===== src/rtl/debug_unit_ctrl_if.sv =====
// -----------------------------------------------------------------------------
// debug_unit_ctrl_if
//   Signals between the debug unit controller and its surroundings (UART
//   receiver/transmitter, pipeline and dump read mux). The clock and reset
//   stay plain ports on the controller.
//
//   i_rx_data   [7:0]  command byte from the UART receiver
//   i_rx_valid         one-cycle strobe qualifying i_rx_data
//   i_halt             HALT instruction has reached the WB stage
//   i_dump_data [31:0] combinational read data for o_dump_sel/o_dump_addr
//   i_tx_done          one-cycle strobe: transmitter finished current byte
//   o_pipe_enable      global pipeline enable
//   o_dump_sel         0 = register file, 1 = data memory
//   o_dump_addr [4:0]  word index into the selected storage
//   o_tx_data   [7:0]  byte to transmit
//   o_tx_start         one-cycle strobe launching transmission of o_tx_data
//   o_halted           program finished; high from dump completion until reset
//
//   modport slave  : the controller
//   modport master : the environment driving the controller
// -----------------------------------------------------------------------------
interface debug_unit_ctrl_if;
  logic [7:0]  i_rx_data;
  logic        i_rx_valid;
  logic        i_halt;
  logic [31:0] i_dump_data;
  logic        i_tx_done;
  logic        o_pipe_enable;
  logic        o_dump_sel;
  logic [4:0]  o_dump_addr;
  logic [7:0]  o_tx_data;
  logic        o_tx_start;
  logic        o_halted;

  modport slave (
    input  i_rx_data, i_rx_valid, i_halt, i_dump_data, i_tx_done,
    output o_pipe_enable, o_dump_sel, o_dump_addr, o_tx_data, o_tx_start,
           o_halted
  );

  modport master (
    output i_rx_data, i_rx_valid, i_halt, i_dump_data, i_tx_done,
    input  o_pipe_enable, o_dump_sel, o_dump_addr, o_tx_data, o_tx_start,
           o_halted
  );
endinterface


===== src/rtl/debug_unit_ctrl.sv =====
// -----------------------------------------------------------------------------
// debug_unit_ctrl
//   Debug controller for a pipelined CPU. Accepts 'C' (continuous run) and
//   'S' (single step) commands over UART. When a run reaches HALT, or after a
//   single step, it dumps N_WORDS 32-bit words (32 registers then 32 data
//   memory words) MSB first, one byte per transmitter handshake. After a dump
//   that followed a HALT the controller parks in HALTED until reset.
//
//   Parameters
//     N_WORDS   total words dumped (default 64)
//   Ports
//     i_clock   single clock, rising edge
//     i_reset   synchronous active-high reset
//     bus       debug_unit_ctrl_if.slave (UART, pipeline and dump signals)
// -----------------------------------------------------------------------------
module debug_unit_ctrl #(
  parameter int N_WORDS = 64
) (
  input  logic               i_clock,
  input  logic               i_reset,
  debug_unit_ctrl_if.slave   bus
);

  typedef enum logic [2:0] {
    S_IDLE,
    S_RUN,
    S_STEP,
    S_LOAD,
    S_SEND,
    S_WAIT,
    S_HALTED
  } state_t;

  localparam logic [7:0] CMD_CONT  = 8'h43;  // 'C'
  localparam logic [7:0] CMD_STEP  = 8'h53;  // 'S'
  localparam logic [5:0] LAST_WORD = 6'(N_WORDS - 1);

  state_t      state;
  logic        halt_flag;   // dump was triggered by HALT -> park in HALTED
  logic [5:0]  word_cnt;
  logic [1:0]  byte_cnt;
  logic [31:0] shift_reg;
  logic [7:0]  tx_data;
  logic        tx_start;
  logic        halted;

  always_ff @(posedge i_clock) begin
    // NOTE: state registers use non-blocking assignments so every branch
    // below reads the pre-edge values, whatever the statement order.
    if (i_reset) begin
      state     <= S_IDLE;
      halt_flag <= 1'b0;
      word_cnt  <= '0;
      byte_cnt  <= '0;
      shift_reg <= '0;
      tx_data   <= '0;
      tx_start  <= 1'b0;
      halted    <= 1'b0;
    end else begin
      // tx_start is a single-cycle pulse; only the branches entering SEND
      // raise it.
      tx_start <= 1'b0;

      unique case (state)
        S_IDLE: begin
          if (bus.i_rx_valid) begin
            if (bus.i_rx_data == CMD_CONT) begin
              state <= S_RUN;
            end else if (bus.i_rx_data == CMD_STEP) begin
              state <= S_STEP;
            end
          end
        end

        S_RUN: begin
          if (bus.i_halt) begin
            halt_flag <= 1'b1;
            word_cnt  <= '0;
            state     <= S_LOAD;
          end
        end

        S_STEP: begin
          if (bus.i_halt) begin
            halt_flag <= 1'b1;
          end
          word_cnt <= '0;
          state    <= S_LOAD;
        end

        // tx_data is registered so it is valid in the SEND cycle; the first
        // byte comes straight from the read data being captured here.
        S_LOAD: begin
          shift_reg <= bus.i_dump_data;
          byte_cnt  <= '0;
          tx_data   <= bus.i_dump_data[31:24];
          tx_start  <= 1'b1;
          state     <= S_SEND;
        end

        S_SEND: begin
          state <= S_WAIT;
        end

        S_WAIT: begin
          if (bus.i_tx_done) begin
            shift_reg <= shift_reg << 8;
            if (byte_cnt != 2'd3) begin
              byte_cnt <= byte_cnt + 2'd1;
              // Next byte is what will sit at [31:24] after this shift.
              tx_data  <= shift_reg[23:16];
              tx_start <= 1'b1;
              state    <= S_SEND;
            end else if (word_cnt < LAST_WORD) begin
              word_cnt <= word_cnt + 6'd1;
              state    <= S_LOAD;
            end else if (halt_flag) begin
              halted <= 1'b1;
              state  <= S_HALTED;
            end else begin
              state <= S_IDLE;
            end
          end
        end

        S_HALTED: begin
          state <= S_HALTED;
        end

        default: begin
          state <= S_IDLE;
        end
      endcase
    end
  end

  // The pipeline must freeze in the very cycle HALT reaches WB, so RUN
  // gates the enable combinationally with i_halt.
  assign bus.o_pipe_enable = ((state == S_RUN) && !bus.i_halt) || (state == S_STEP);
  assign bus.o_dump_sel    = word_cnt[5];
  assign bus.o_dump_addr   = word_cnt[4:0];
  assign bus.o_tx_data     = tx_data;
  assign bus.o_tx_start    = tx_start;
  assign bus.o_halted      = halted;

endmodule


===== src/flat_wrapper.sv =====
// flat-port wrapper written by rule: the top's interface ports become plain ports
module debug_unit_ctrl_flat 
#(
  parameter int N_WORDS = 64
)
  (i_clock, i_reset, bus_i_rx_data, bus_i_rx_valid, bus_i_halt, bus_i_dump_data, bus_i_tx_done, bus_o_pipe_enable, bus_o_dump_sel, bus_o_dump_addr, bus_o_tx_data, bus_o_tx_start, bus_o_halted);
  debug_unit_ctrl_if bus_i ();
  input  logic i_clock;
  input  logic i_reset;
  input wire logic [$bits(bus_i.i_rx_data)-1:0] bus_i_rx_data;
  input wire logic [$bits(bus_i.i_rx_valid)-1:0] bus_i_rx_valid;
  input wire logic [$bits(bus_i.i_halt)-1:0] bus_i_halt;
  input wire logic [$bits(bus_i.i_dump_data)-1:0] bus_i_dump_data;
  input wire logic [$bits(bus_i.i_tx_done)-1:0] bus_i_tx_done;
  output wire logic [$bits(bus_i.o_pipe_enable)-1:0] bus_o_pipe_enable;
  output wire logic [$bits(bus_i.o_dump_sel)-1:0] bus_o_dump_sel;
  output wire logic [$bits(bus_i.o_dump_addr)-1:0] bus_o_dump_addr;
  output wire logic [$bits(bus_i.o_tx_data)-1:0] bus_o_tx_data;
  output wire logic [$bits(bus_i.o_tx_start)-1:0] bus_o_tx_start;
  output wire logic [$bits(bus_i.o_halted)-1:0] bus_o_halted;
  assign bus_i.i_rx_data = bus_i_rx_data;
  assign bus_i.i_rx_valid = bus_i_rx_valid;
  assign bus_i.i_halt = bus_i_halt;
  assign bus_i.i_dump_data = bus_i_dump_data;
  assign bus_i.i_tx_done = bus_i_tx_done;
  assign bus_o_pipe_enable = bus_i.o_pipe_enable;
  assign bus_o_dump_sel = bus_i.o_dump_sel;
  assign bus_o_dump_addr = bus_i.o_dump_addr;
  assign bus_o_tx_data = bus_i.o_tx_data;
  assign bus_o_tx_start = bus_i.o_tx_start;
  assign bus_o_halted = bus_i.o_halted;
  debug_unit_ctrl #(.N_WORDS(N_WORDS)) u_core (.i_clock(i_clock), .i_reset(i_reset), .bus(bus_i));
endmodule

===== config.mk =====
export PLATFORM = ihp-sg13g2
export DESIGN_NAME = debug_unit_ctrl_flat
export DESIGN_NICKNAME = d
export VERILOG_FILES = /design/src/rtl/debug_unit_ctrl_if.sv /design/src/rtl/debug_unit_ctrl.sv /design/src/flat_wrapper.sv
export SDC_FILE = /design/constraint.sdc
export NUM_CORES = 1
export LEC_CHECK = 0
export BUFFER_PORTS_ARGS = -buffer_cell sg13g2_buf_2
export CAP_MARGIN = 20
export CORE_MARGIN = 22
export CORE_UTILIZATION = 45
export DETAILED_ROUTE_END_ITERATION = 8
export HOLD_SLACK_MARGIN = 0.03
export PLACE_DENSITY = 0.69
export SYNTH_ARGS = -nofsm -noshare
export SYNTH_HDL_FRONTEND = slang
export SYNTH_SLANG_ARGS = --single-unit
export TNS_END_PERCENT = 1

===== constraint.sdc =====
create_clock -name i_clock -period 1.4 [get_ports i_clock]
set_input_delay 0.21 -clock i_clock [delete_from_list [all_inputs] [get_ports i_clock]]
set_output_delay 0.21 -clock i_clock [all_outputs]
set_load 0.05 [all_outputs]

==> results of run 1 <==
## report_power, final
part,switching [W],internal [W]
clock network,0.000285,0.000240
logic,0.000116,0.0000980
registers,0.0000104,0.00180
total,0.000411,0.00213
## stage by stage
step | power, W | hold WS, ps | setup WS, ps
5_1_grt | 0.00264 | 133 | 13.4
2_1_floorplan | 0.00198 | 273 | 155
6_report | 0.00255 | 152 | 124
3_5_place_dp | 0.00204 | 284 | 135
4_1_cts | 0.00257 | 141 | 131
3_3_place_gp | 0.00204 | 282 | 168
## synthesized netlist by cell type, types with 2 or more instances
master / instances
nor2b_1: 10
nand3b_1: 3
buf_1: 10
buf_2: 4
nand4_1: 3
nand2b_1: 2
nand3_1: 2
dfrbpq_1: 46
a21o_1: 2
o21ai_1: 17
a22oi_1: 9
mux2_1: 26
a21oi_1: 12
nand2_1: 8
a221oi_1: 2
nor3_1: 26
buf_4: 2
nor2_1: 60
or2_1: 3
and2_1: 4
inv_1: 6
## worst paths after layout
path                                     from                          endpoint  slack (ps)  cells past startpoint
min                        bus_i_dump_data[6]  u_core.shift_reg[6]$_SDFFE_PP0P_         150                      3
max              u_core.state[2]$_SDFFE_PP0P_   u_core.word_cnt[5]$_SDFFE_PP0P_         120                      7
max reg2reg      u_core.state[2]$_SDFFE_PP0P_   u_core.word_cnt[5]$_SDFFE_PP0P_         120                      7
min reg2reg  u_core.bus.o_halted$_SDFFE_PP0P_  u_core.bus.o_halted$_SDFFE_PP0P_         290                      2
## kinds of logic (layout without fill, tap and decap cells)
logic type	count (synthesis)	in the layout
and+or+nand+nor	127	127
DFF	46	46
AOI/OAI and AO/OA	43	43
muxes	26	26
buffers and inverters	24	104
other	1	46
## tightest hold or removal path, stage by stage
cell	delay (ps)
buf_2	60
a22oi_1	60
nor2_1	30
## area by class of cell
cell class	instances	area share, %
flip-flops and latches	46	41.0
inverters	6	0.595
repair buffers	87	13.5
multi-input cells	196	36.2
clock inverters	2	0.198
clock buffers	9	2.38
tie cells	46	6.08
## metal layers
metal,track usage (%),vias to the layer above,part of all wire [%]
Metal2,14.9,873,55
Metal4,0,2,1.5
Metal1,-,1154,-
Metal3,8.70,27,43
Metal5,0,-,0.049
==> results.ini, run 1 <==
[floorplan]
tap_cells = 0
die_w_um = 144
ios = 62
core-area_mm2 = 0.00977
rows = 26
initial_utilization_pct = 45.9
die_h_um = 144
die_area_mm2 = 0.0207

[cells_and_area]
layout.area.seq_mm2 = 0.00225
finalInstanceArea_mm2 = 0.00549
diodes = 0
fin_nets = 437
largest_register_ffs = 24
mostFrequentLayoutCell = buf_2
multi_input_area_mm2 = 0.00199
syn_to_final_growth_pct = 22.4
drive_above_1_share_pct = 19.1
mostFrequentLayoutCells = buf_2, nor2_1, dfrbpq_1, tiehi
fin_cells = 392
fillerInstances = 577
fin_util_pct = 56.2

[timing]
period_needed_ps = 1280
timing.final.max_slew_violations = 0
fin_crit_sh_pct = 91.1
final-setup-viol-count = 0
drv_fanout = 0
rsz0062_at_grt = no
fmaxAchievable_mhz = 784
tns_ps = 0
hold_viol = 0
finClkSkew_ps = 4.94
relSlewSlack_pct = 85.9
worst_slew_pin_slew_ps = 353

[cts]
clk_latency_ps = 230
cts_buffer_depth = 2
clk_pin_slew_ps = 50
numClockSinks = 46
ctsRootBufferMaster = buf_4
hold_buffers = 0
htree_levels = 3
cts_setup_buffers = 0
cts_buffers = 9
cts_tree = built
postCtsResizedCells = 0

[synth]
synth.area.top_cells = dfrbpq_1, mux2_1, nor2_1
synthCells = 267
yosys.area.top_type = dfrbpq_1
synth_comb_area_leader = simple AND/OR/NAND/NOR gates
syn_area_mm2 = 0.00449
synth_compound_area_share_pct = 9.58
ys_warn_count = 1
yosys.area_share.simple_pct = 24.2
avgSynthCellArea_um2 = 16.8
yosysTopAreaCellShare_pct = 50.2
synth_cell_types = 31
synth-main-ff-cell = dfrbpq_1
synth_seq_area_share_pct = 50.2
synth_seq_cells = 46
synth.area.mux_share_pct = 10.5
yosys.area_share.xor_xnor_pct = 0

[detailed_routing]
drc = 0
metal4_length_um = 124
avgRoutedWirePerCell_um = 21.0
route.metal3.wl_um = 3530
dr.first_iter.drc_count = 111
routed_wl_um = 8220
metal2_length_um = 4560
firstDrtPassIters = 4
vias_per_cell = 5.24
ant_nets = 0
vias = 2056

[setup_path]
cp-end-kind = register
slowest_delay_ps = 260
crit_path_max_fanout = 8
cp_slowest_cell = dfrbpq_1
critPathKind = reg -> reg
worst_setup_path_start_kind = register
cp.arrival_ps = 1380
critPathTopFamily = buffers and inverters
crit_chain = buf_1 > mux2_1 > and4_1 > a221oi_1 > buf_1 > o21ai_1 > o21ai_1
path_buf_inv = 2
required_ps = 1510

[global_route]
grt_max_degree = 9
grt_pass1_wl_um = 12800
grtUsageTotal_pct = 5.71
antenna_found_initial = 0
grt_overflow_total = 0
grt_pass1_vias = 2156

[hold_path]
hold_class = in -> reg

[placed_design]
dp_cells = 381
globalplace.congestion = 0.484
port_buffers = 61
placed_area_mm2 = 0.00535
hpwlAfterDp_um = 6600

[run]
cap_violations = 0

[run_status]
status = completed

[power_and_ir_drop]
max-vdd-ir-drop_mv = 4.16
leakage_nw = 285
power_density_mw_per_mm2 = 463

(Power assumes the default switching activity.)
==> run 2: changes to the inputs <==
--- a/config.mk
+++ b/config.mk
@@ -11,6 +11,7 @@
 export CORE_UTILIZATION = 45
 export DETAILED_ROUTE_END_ITERATION = 8
 export HOLD_SLACK_MARGIN = 0.03
+export MAX_ROUTING_LAYER = Metal4
 export PLACE_DENSITY = 0.69
 export SYNTH_ARGS = -nofsm -noshare
 export SYNTH_HDL_FRONTEND = slang
==> run 2 against run 1 <==
Compared with the run above:
- global-route usage increased by 2.2 points
- critical path type unchanged
- non-clock buffer count unchanged
- highest routed layer is now Metal4
- final cell count unchanged
- first-iteration DRC count increased by 8.1%
- wire length decreased by 0.51%
- core utilization unchanged
==> results.ini, run 2 (same netlist as run 1, synthesis figures left out) <==
[run_status]
status = completed

[setup_path]
required_ps = 1510  ; about the same
cp.depth = 7  ; unchanged
worstRegToRegCells = 7  ; unchanged
regToRegSetupSlack_ps = 130  ; about the same
cp_slowest_cell = dfrbpq_1
critPathKind = reg -> reg
r2r-end = u_core.word_cnt[5]$_SDFFE_PP0P_
crit_chain = buf_1 > mux2_1 > and4_1 > a221oi_1 > buf_1 > o21ai_1 > o21ai_1
timing.rr.start = u_core.state[2]$_SDFFE_PP0P_
worst_setup_path_start_kind = register
slowest_delay_ps = 260  ; about the same
cp-end-kind = register
crit_path_max_fanout = 8  ; unchanged
critPathTopFamily = buffers and inverters
path_buf_inv = 2  ; unchanged
worstSetupStartpoint = u_core.state[2]$_SDFFE_PP0P_
cp.arrival_ps = 1370  ; about the same

[cts]
cts_buffers = 9  ; unchanged
numClockSinks = 46  ; unchanged
ctsRootBufferMaster = buf_4
cts_tree = built
clk_latency_ps = 230  ; about the same
cts_buffer_depth = 2  ; unchanged
htree_levels = 3  ; unchanged
hold_buffers = 0  ; unchanged
clk_pin_slew_ps = 50  ; about the same
postCtsResizedCells = 0  ; unchanged
cts_setup_buffers = 0  ; unchanged

[hold_path]
min_to = u_core.shift_reg[6]$_SDFFE_PP0P_
hp-start = bus_i_dump_data[6]
worstHoldPathCells = 3  ; unchanged
hold_class = in -> reg

[power_and_ir_drop]
leakage_nw = 285  ; unchanged
power_density_mw_per_mm2 = 463  ; about the same
max-vdd-ir-drop_mv = 4.15  ; -0.18%
power.total_w = 0.00254  ; about the same

[timing]
fmaxAchievable_mhz = 790  ; +0.81%
rsz0062_at_grt = no
fin_ws_ps = 134  ; +10.2 ps
finClkSkew_ps = 4.19  ; -0.748 ps
final-setup-viol-count = 0  ; unchanged
worst_slew_pin_slew_ps = 350  ; -3.27 ps
drv_fanout = 0  ; unchanged
period_needed_ps = 1270  ; -10.2 ps
relSlewSlack_pct = 86.1  ; +0.13 points
fin_crit_sh_pct = 90.4  ; -0.73 points
timing.final.max_slew_violations = 0  ; unchanged
holdWs_ps = 153  ; +1.43 ps
tns_ps = 0  ; unchanged
hold_viol = 0  ; unchanged

[floorplan]
initial_utilization_pct = 45.9  ; unchanged
rows = 26  ; unchanged
die_w_um = 144  ; unchanged
tap_cells = 0  ; unchanged
die_h_um = 144  ; unchanged
ios = 62  ; unchanged
die_area_mm2 = 0.0207  ; unchanged
core-area_mm2 = 0.00977  ; unchanged

[run]
cap_violations = 0  ; unchanged

[detailed_routing]
top_layer_used = Metal4
firstDrtPassIters = 4  ; unchanged
dr.first_iter.drc_count = 120  ; +8.1%
metal2_length_um = 4510  ; -1.1%
vias_per_cell = 5.28  ; +0.68%
avgRoutedWirePerCell_um = 20.9  ; -0.51%
drc = 0  ; unchanged
ant_nets = 0  ; unchanged
routed_wl_um = 8180  ; -0.51%
metal4_length_um = 136  ; +9.7%
vias = 2070  ; +0.68%
route.metal3.wl_um = 3530  ; about the same

[cells_and_area]
fin_nets = 437  ; unchanged
syn_to_final_growth_pct = 22.4  ; unchanged
drive_above_1_share_pct = 19.1  ; unchanged
fin_util_pct = 56.2  ; unchanged
diodes = 0  ; unchanged
mostFrequentLayoutCells = buf_2, nor2_1, dfrbpq_1, tiehi
mostFrequentLayoutCell = buf_2
largest_register_ffs = 24  ; unchanged

[global_route]
antenna_found_initial = 0  ; unchanged
grt_overflow_total = 0  ; unchanged
grt_max_degree = 9  ; unchanged
grt_pass1_wl_um = 12800  ; -0.11%
grt_pass1_vias = 2185  ; +1.3%
grtUsageTotal_pct = 7.96  ; +2.2 points

[placed_design]
port_buffers = 61  ; unchanged
globalplace.congestion = 0.594  ; +23%
dp_slack_ps = 135  ; unchanged
hpwlAfterDp_um = 6600  ; unchanged

run 2: cell counts in the layout (fill, tap and decap cells not counted):
No cell type changed its count.
run 2: worst max path at each step:
stage          slack [ps]                                   end
3_5_place_dp          130  u_core.bus.o_tx_data[3]$_SDFFE_PP0P_
4_1_cts               130       u_core.word_cnt[5]$_SDFFE_PP0P_
3_3_place_gp          170  u_core.bus.o_tx_data[4]$_SDFFE_PP0P_
5_1_grt                10  u_core.bus.o_tx_data[3]$_SDFFE_PP0P_
6_report              130       u_core.word_cnt[5]$_SDFFE_PP0P_
2_1_floorplan         160       u_core.word_cnt[4]$_SDFFE_PP0P_
run 2: worst min-delay path, delay by kind of cell:
| kind | cells | cell delay [ps] |
|---|---|---|
| AND/OR/NAND/NOR | 1 | 30 |
| AO/OA/AOI/OAI | 1 | 60 |
| buffers and inverters | 1 | 60 |
run 2: per-stage QoR:
step           std cells  area, um2
6_report             392       5490
5_1_grt              392       5490
3_3_place_gp         381       5350
3_5_place_dp         381       5350
2_1_floorplan        312       4810
4_1_cts              392       5490
run 2: power by group:
part	internal (W)	switching (W)	total, W
clock	0.000240	0.000284	0.000525
combinational	0.0000980	0.000116	0.000214
sequential	0.00180	0.0000103	0.00181
total	0.00213	0.000410	0.00254
run 2: cell type report:
class,count,area (um2)
tie cells,46,334
clock inverters,2,10.9
clock buffers,9,131
multi-input cells,196,1990
inverters,6,32.7
repair buffers,87,744
flip-flops and latches,46,2250
fillers,577,4270
run 2: layer usage:
layer	vias to the layer above	global-route usage, %
Metal4	0	0
Metal1	1154	-
Metal5	-	-
Metal3	37	8.77
Metal2	879	14.8
==> run 3: changes to the inputs <==
--- a/config.mk
+++ b/config.mk
@@ -13,6 +13,7 @@
 export HOLD_SLACK_MARGIN = 0.03
 export MAX_ROUTING_LAYER = Metal4
 export PLACE_DENSITY = 0.69
+export REMOVE_ABC_BUFFERS = 1
 export SYNTH_ARGS = -nofsm -noshare
 export SYNTH_HDL_FRONTEND = slang
 export SYNTH_SLANG_ARGS = --single-unit
==> run 3 against run 2 <==
Compared with the run above:
- clock skew about the same
- wire length is 2.2% higher
- setup slack gained 20 ps
- sequential share of layout area stayed put
- clock power about the same
- flip-flop and latch count stayed put
- critical path depth shrank 2
- register-to-register slack better by 40 ps
- maximum frequency is 1.6% higher
- cell area is the same
- die area is the same
- core utilization did not move
- largest power group unchanged
- highest routed layer unchanged
==> results.ini, run 3 (same netlist as run 1, synthesis figures left out) <==
[run_status]
status = completed

[floorplan]
rows = 26  ; unchanged
die_area_mm2 = 0.0207  ; unchanged
die_w_um = 144  ; unchanged
die_h_um = 144  ; unchanged
ios = 62  ; unchanged
initial_utilization_pct = 45.9  ; unchanged
tap_cells = 0  ; unchanged
core-area_mm2 = 0.00977  ; unchanged

[timing]
period_needed_ps = 1250  ; -20.3 ps
worst_slew_pin_slew_ps = 265  ; -84.2 ps
fin_crit_sh_pct = 88.9  ; -1.5 points
rsz0062_at_grt = no
hold_viol = 0  ; unchanged
tns_ps = 0  ; unchanged
finClkSkew_ps = 3.97  ; -0.223 ps
relSlewSlack_pct = 89.4  ; +3.4 points
timing.final.max_slew_violations = 0  ; unchanged
fmaxAchievable_mhz = 803  ; +1.6%
holdWs_ps = 158  ; +5.09 ps
drv_fanout = 0  ; unchanged
final-setup-viol-count = 0  ; unchanged

[hold_path]
hp-start = bus_i_dump_data[7]
worstHoldPathCells = 3  ; unchanged
hold_class = in -> reg
min_to = u_core.shift_reg[7]$_SDFFE_PP0P_

[setup_path]
timing.rr.start = u_core.state[1]$_SDFFE_PP0P_
cp.arrival_ps = 1040  ; -330 ps
critPathKind = reg -> out
crit_path_max_fanout = 7  ; -1
r2r-end = u_core.bus.o_tx_data[3]$_SDFFE_PP0P_
cp_slowest_cell = dfrbpq_1
slowest_delay_ps = 230  ; -30 ps
worst_setup_path_start_kind = register
regToRegSetupSlack_ps = 170  ; +40 ps
worstRegToRegCells = 6  ; -1
crit_chain = buf_1 > nor2b_1 > nand2_1 > a21oi_1 > buf_2
cp-end-kind = primary output
required_ps = 1190  ; -320 ps

[cts]
cts_buffer_depth = 2  ; unchanged
clk_pin_slew_ps = 40  ; about the same
ctsRootBufferMaster = buf_4
cts_buffers = 9  ; unchanged
numClockSinks = 46  ; unchanged
postCtsResizedCells = 0  ; unchanged
hold_buffers = 0  ; unchanged
cts_setup_buffers = 0  ; unchanged
clk_latency_ps = 230  ; about the same
cts_tree = built
htree_levels = 3  ; unchanged

[detailed_routing]
drc = 0  ; unchanged
vias = 2058  ; -0.58%
avgRoutedWirePerCell_um = 21.3  ; +2.2%
firstDrtPassIters = 4  ; unchanged
ant_nets = 0  ; unchanged
dr.first_iter.drc_count = 75  ; -38%
vias_per_cell = 5.25  ; -0.58%
routed_wl_um = 8360  ; +2.2%

[global_route]
grt_overflow_total = 0  ; unchanged
grt_pass1_wl_um = 13400  ; +4.7%
grt_max_degree = 9  ; unchanged
antenna_found_initial = 0  ; unchanged
grtUsageTotal_pct = 8.21  ; +0.26 points
grt_pass1_vias = 2233  ; +2.2%

[placed_design]
globalplace.congestion = 0.604  ; +1.6%
hpwlAfterDp_um = 6880  ; +4.2%
port_buffers = 61  ; unchanged

[cells_and_area]
fin_nets = 437  ; unchanged
diodes = 0  ; unchanged
syn_to_final_growth_pct = 22.4  ; unchanged
mostFrequentLayoutCells = buf_2, nor2_1, dfrbpq_1, tiehi
mostFrequentLayoutCell = buf_2
largest_register_ffs = 24  ; unchanged
drive_above_1_share_pct = 19.1  ; unchanged

[power_and_ir_drop]
leakage_nw = 288  ; +0.83%
max-vdd-ir-drop_mv = 3.74  ; -9.9%
power_density_mw_per_mm2 = 464  ; about the same

[run]
cap_violations = 0  ; unchanged

[run 3: cell counts in the layout (fill, tap and decap cells not counted)]
Identical to the previous run, type by type.
[run 3: metal layers]
metal	routed length [um]	up-vias	global-route usage, %	part of all wire [%]
Metal3	3370	27	8.42	40
Metal5	0	-	-	0
Metal1	-	1159	-	-
Metal2	4890	872	16.2	59
Metal4	97	0	0	1.2
[run 3: cell type report]
| class | instances | area (um2) |
|---|---|---|
| clock inverters | 2 | 10.9 |
| multi-input cells | 196 | 1990 |
| clock buffers | 9 | 131 |
| fillers | 554 | 4270 |
| flip-flops and latches | 46 | 2250 |
| repair buffers | 87 | 744 |
| inverters | 6 | 32.7 |
| tie cells | 46 | 334 |
[run 3: metrics by stage]
| stage | cells | area (um2) | setup slack [ps] | power (W) | utilization (%) |
|---|---|---|---|---|---|
| 6_report | 392 | 5490 | 155 | 0.00255 | 56.2 |
| 5_1_grt | 392 | 5490 | 30.8 | 0.00262 | 56.2 |
| 4_1_cts | 392 | 5490 | 147 | 0.00256 | 56.2 |
| 3_5_place_dp | 381 | 5350 | 167 | 0.00204 | 54.8 |
| 3_3_place_gp | 381 | 5350 | 207 | 0.00204 | 54.8 |
| 2_1_floorplan | 294 | 4610 | -326 | 0.00195 | - |
[run 3: critical path, delay by kind of cell, from the launching register on]
family          cells  cell delay [ps]
flops               1              230
simple gates        2              220
compound gates      1               80
buf+inv             2              280
[run 3: worst max-delay path by stage]
stage | to | from | slack, ps | cells past startpoint
after detailed placement | u_core.bus.o_tx_data[3]$_SDFFE_PP0P_ | u_core.state[1]$_SDFFE_PP0P_ | 170 | 6
after global routing | u_core.bus.o_tx_data[5]$_SDFFE_PP0P_ | u_core.state[2]$_SDFFE_PP0P_ | 30 | 6
after global placement | u_core.shift_reg[21]$_SDFFE_PP0P_ | u_core.state[1]$_SDFFE_PP0P_ | 210 | 6
after floorplan | u_core.word_cnt[3]$_SDFFE_PP0P_ | u_core.state[2]$_SDFFE_PP0P_ | -330 | 5
final | bus_o_pipe_enable | u_core.state[1]$_SDFFE_PP0P_ | 150 | 5
after CTS | u_core.bus.o_tx_data[3]$_SDFFE_PP0P_ | u_core.state[1]$_SDFFE_PP0P_ | 150 | 6
[run 3: power breakdown]
| group | internal, W | switching (W) |
|---|---|---|
| clock | 0.000241 | 0.000282 |
| combinational | 0.0000983 | 0.000117 |
| sequential | 0.00180 | 0.0000123 |
| total | 0.00213 | 0.000411 |
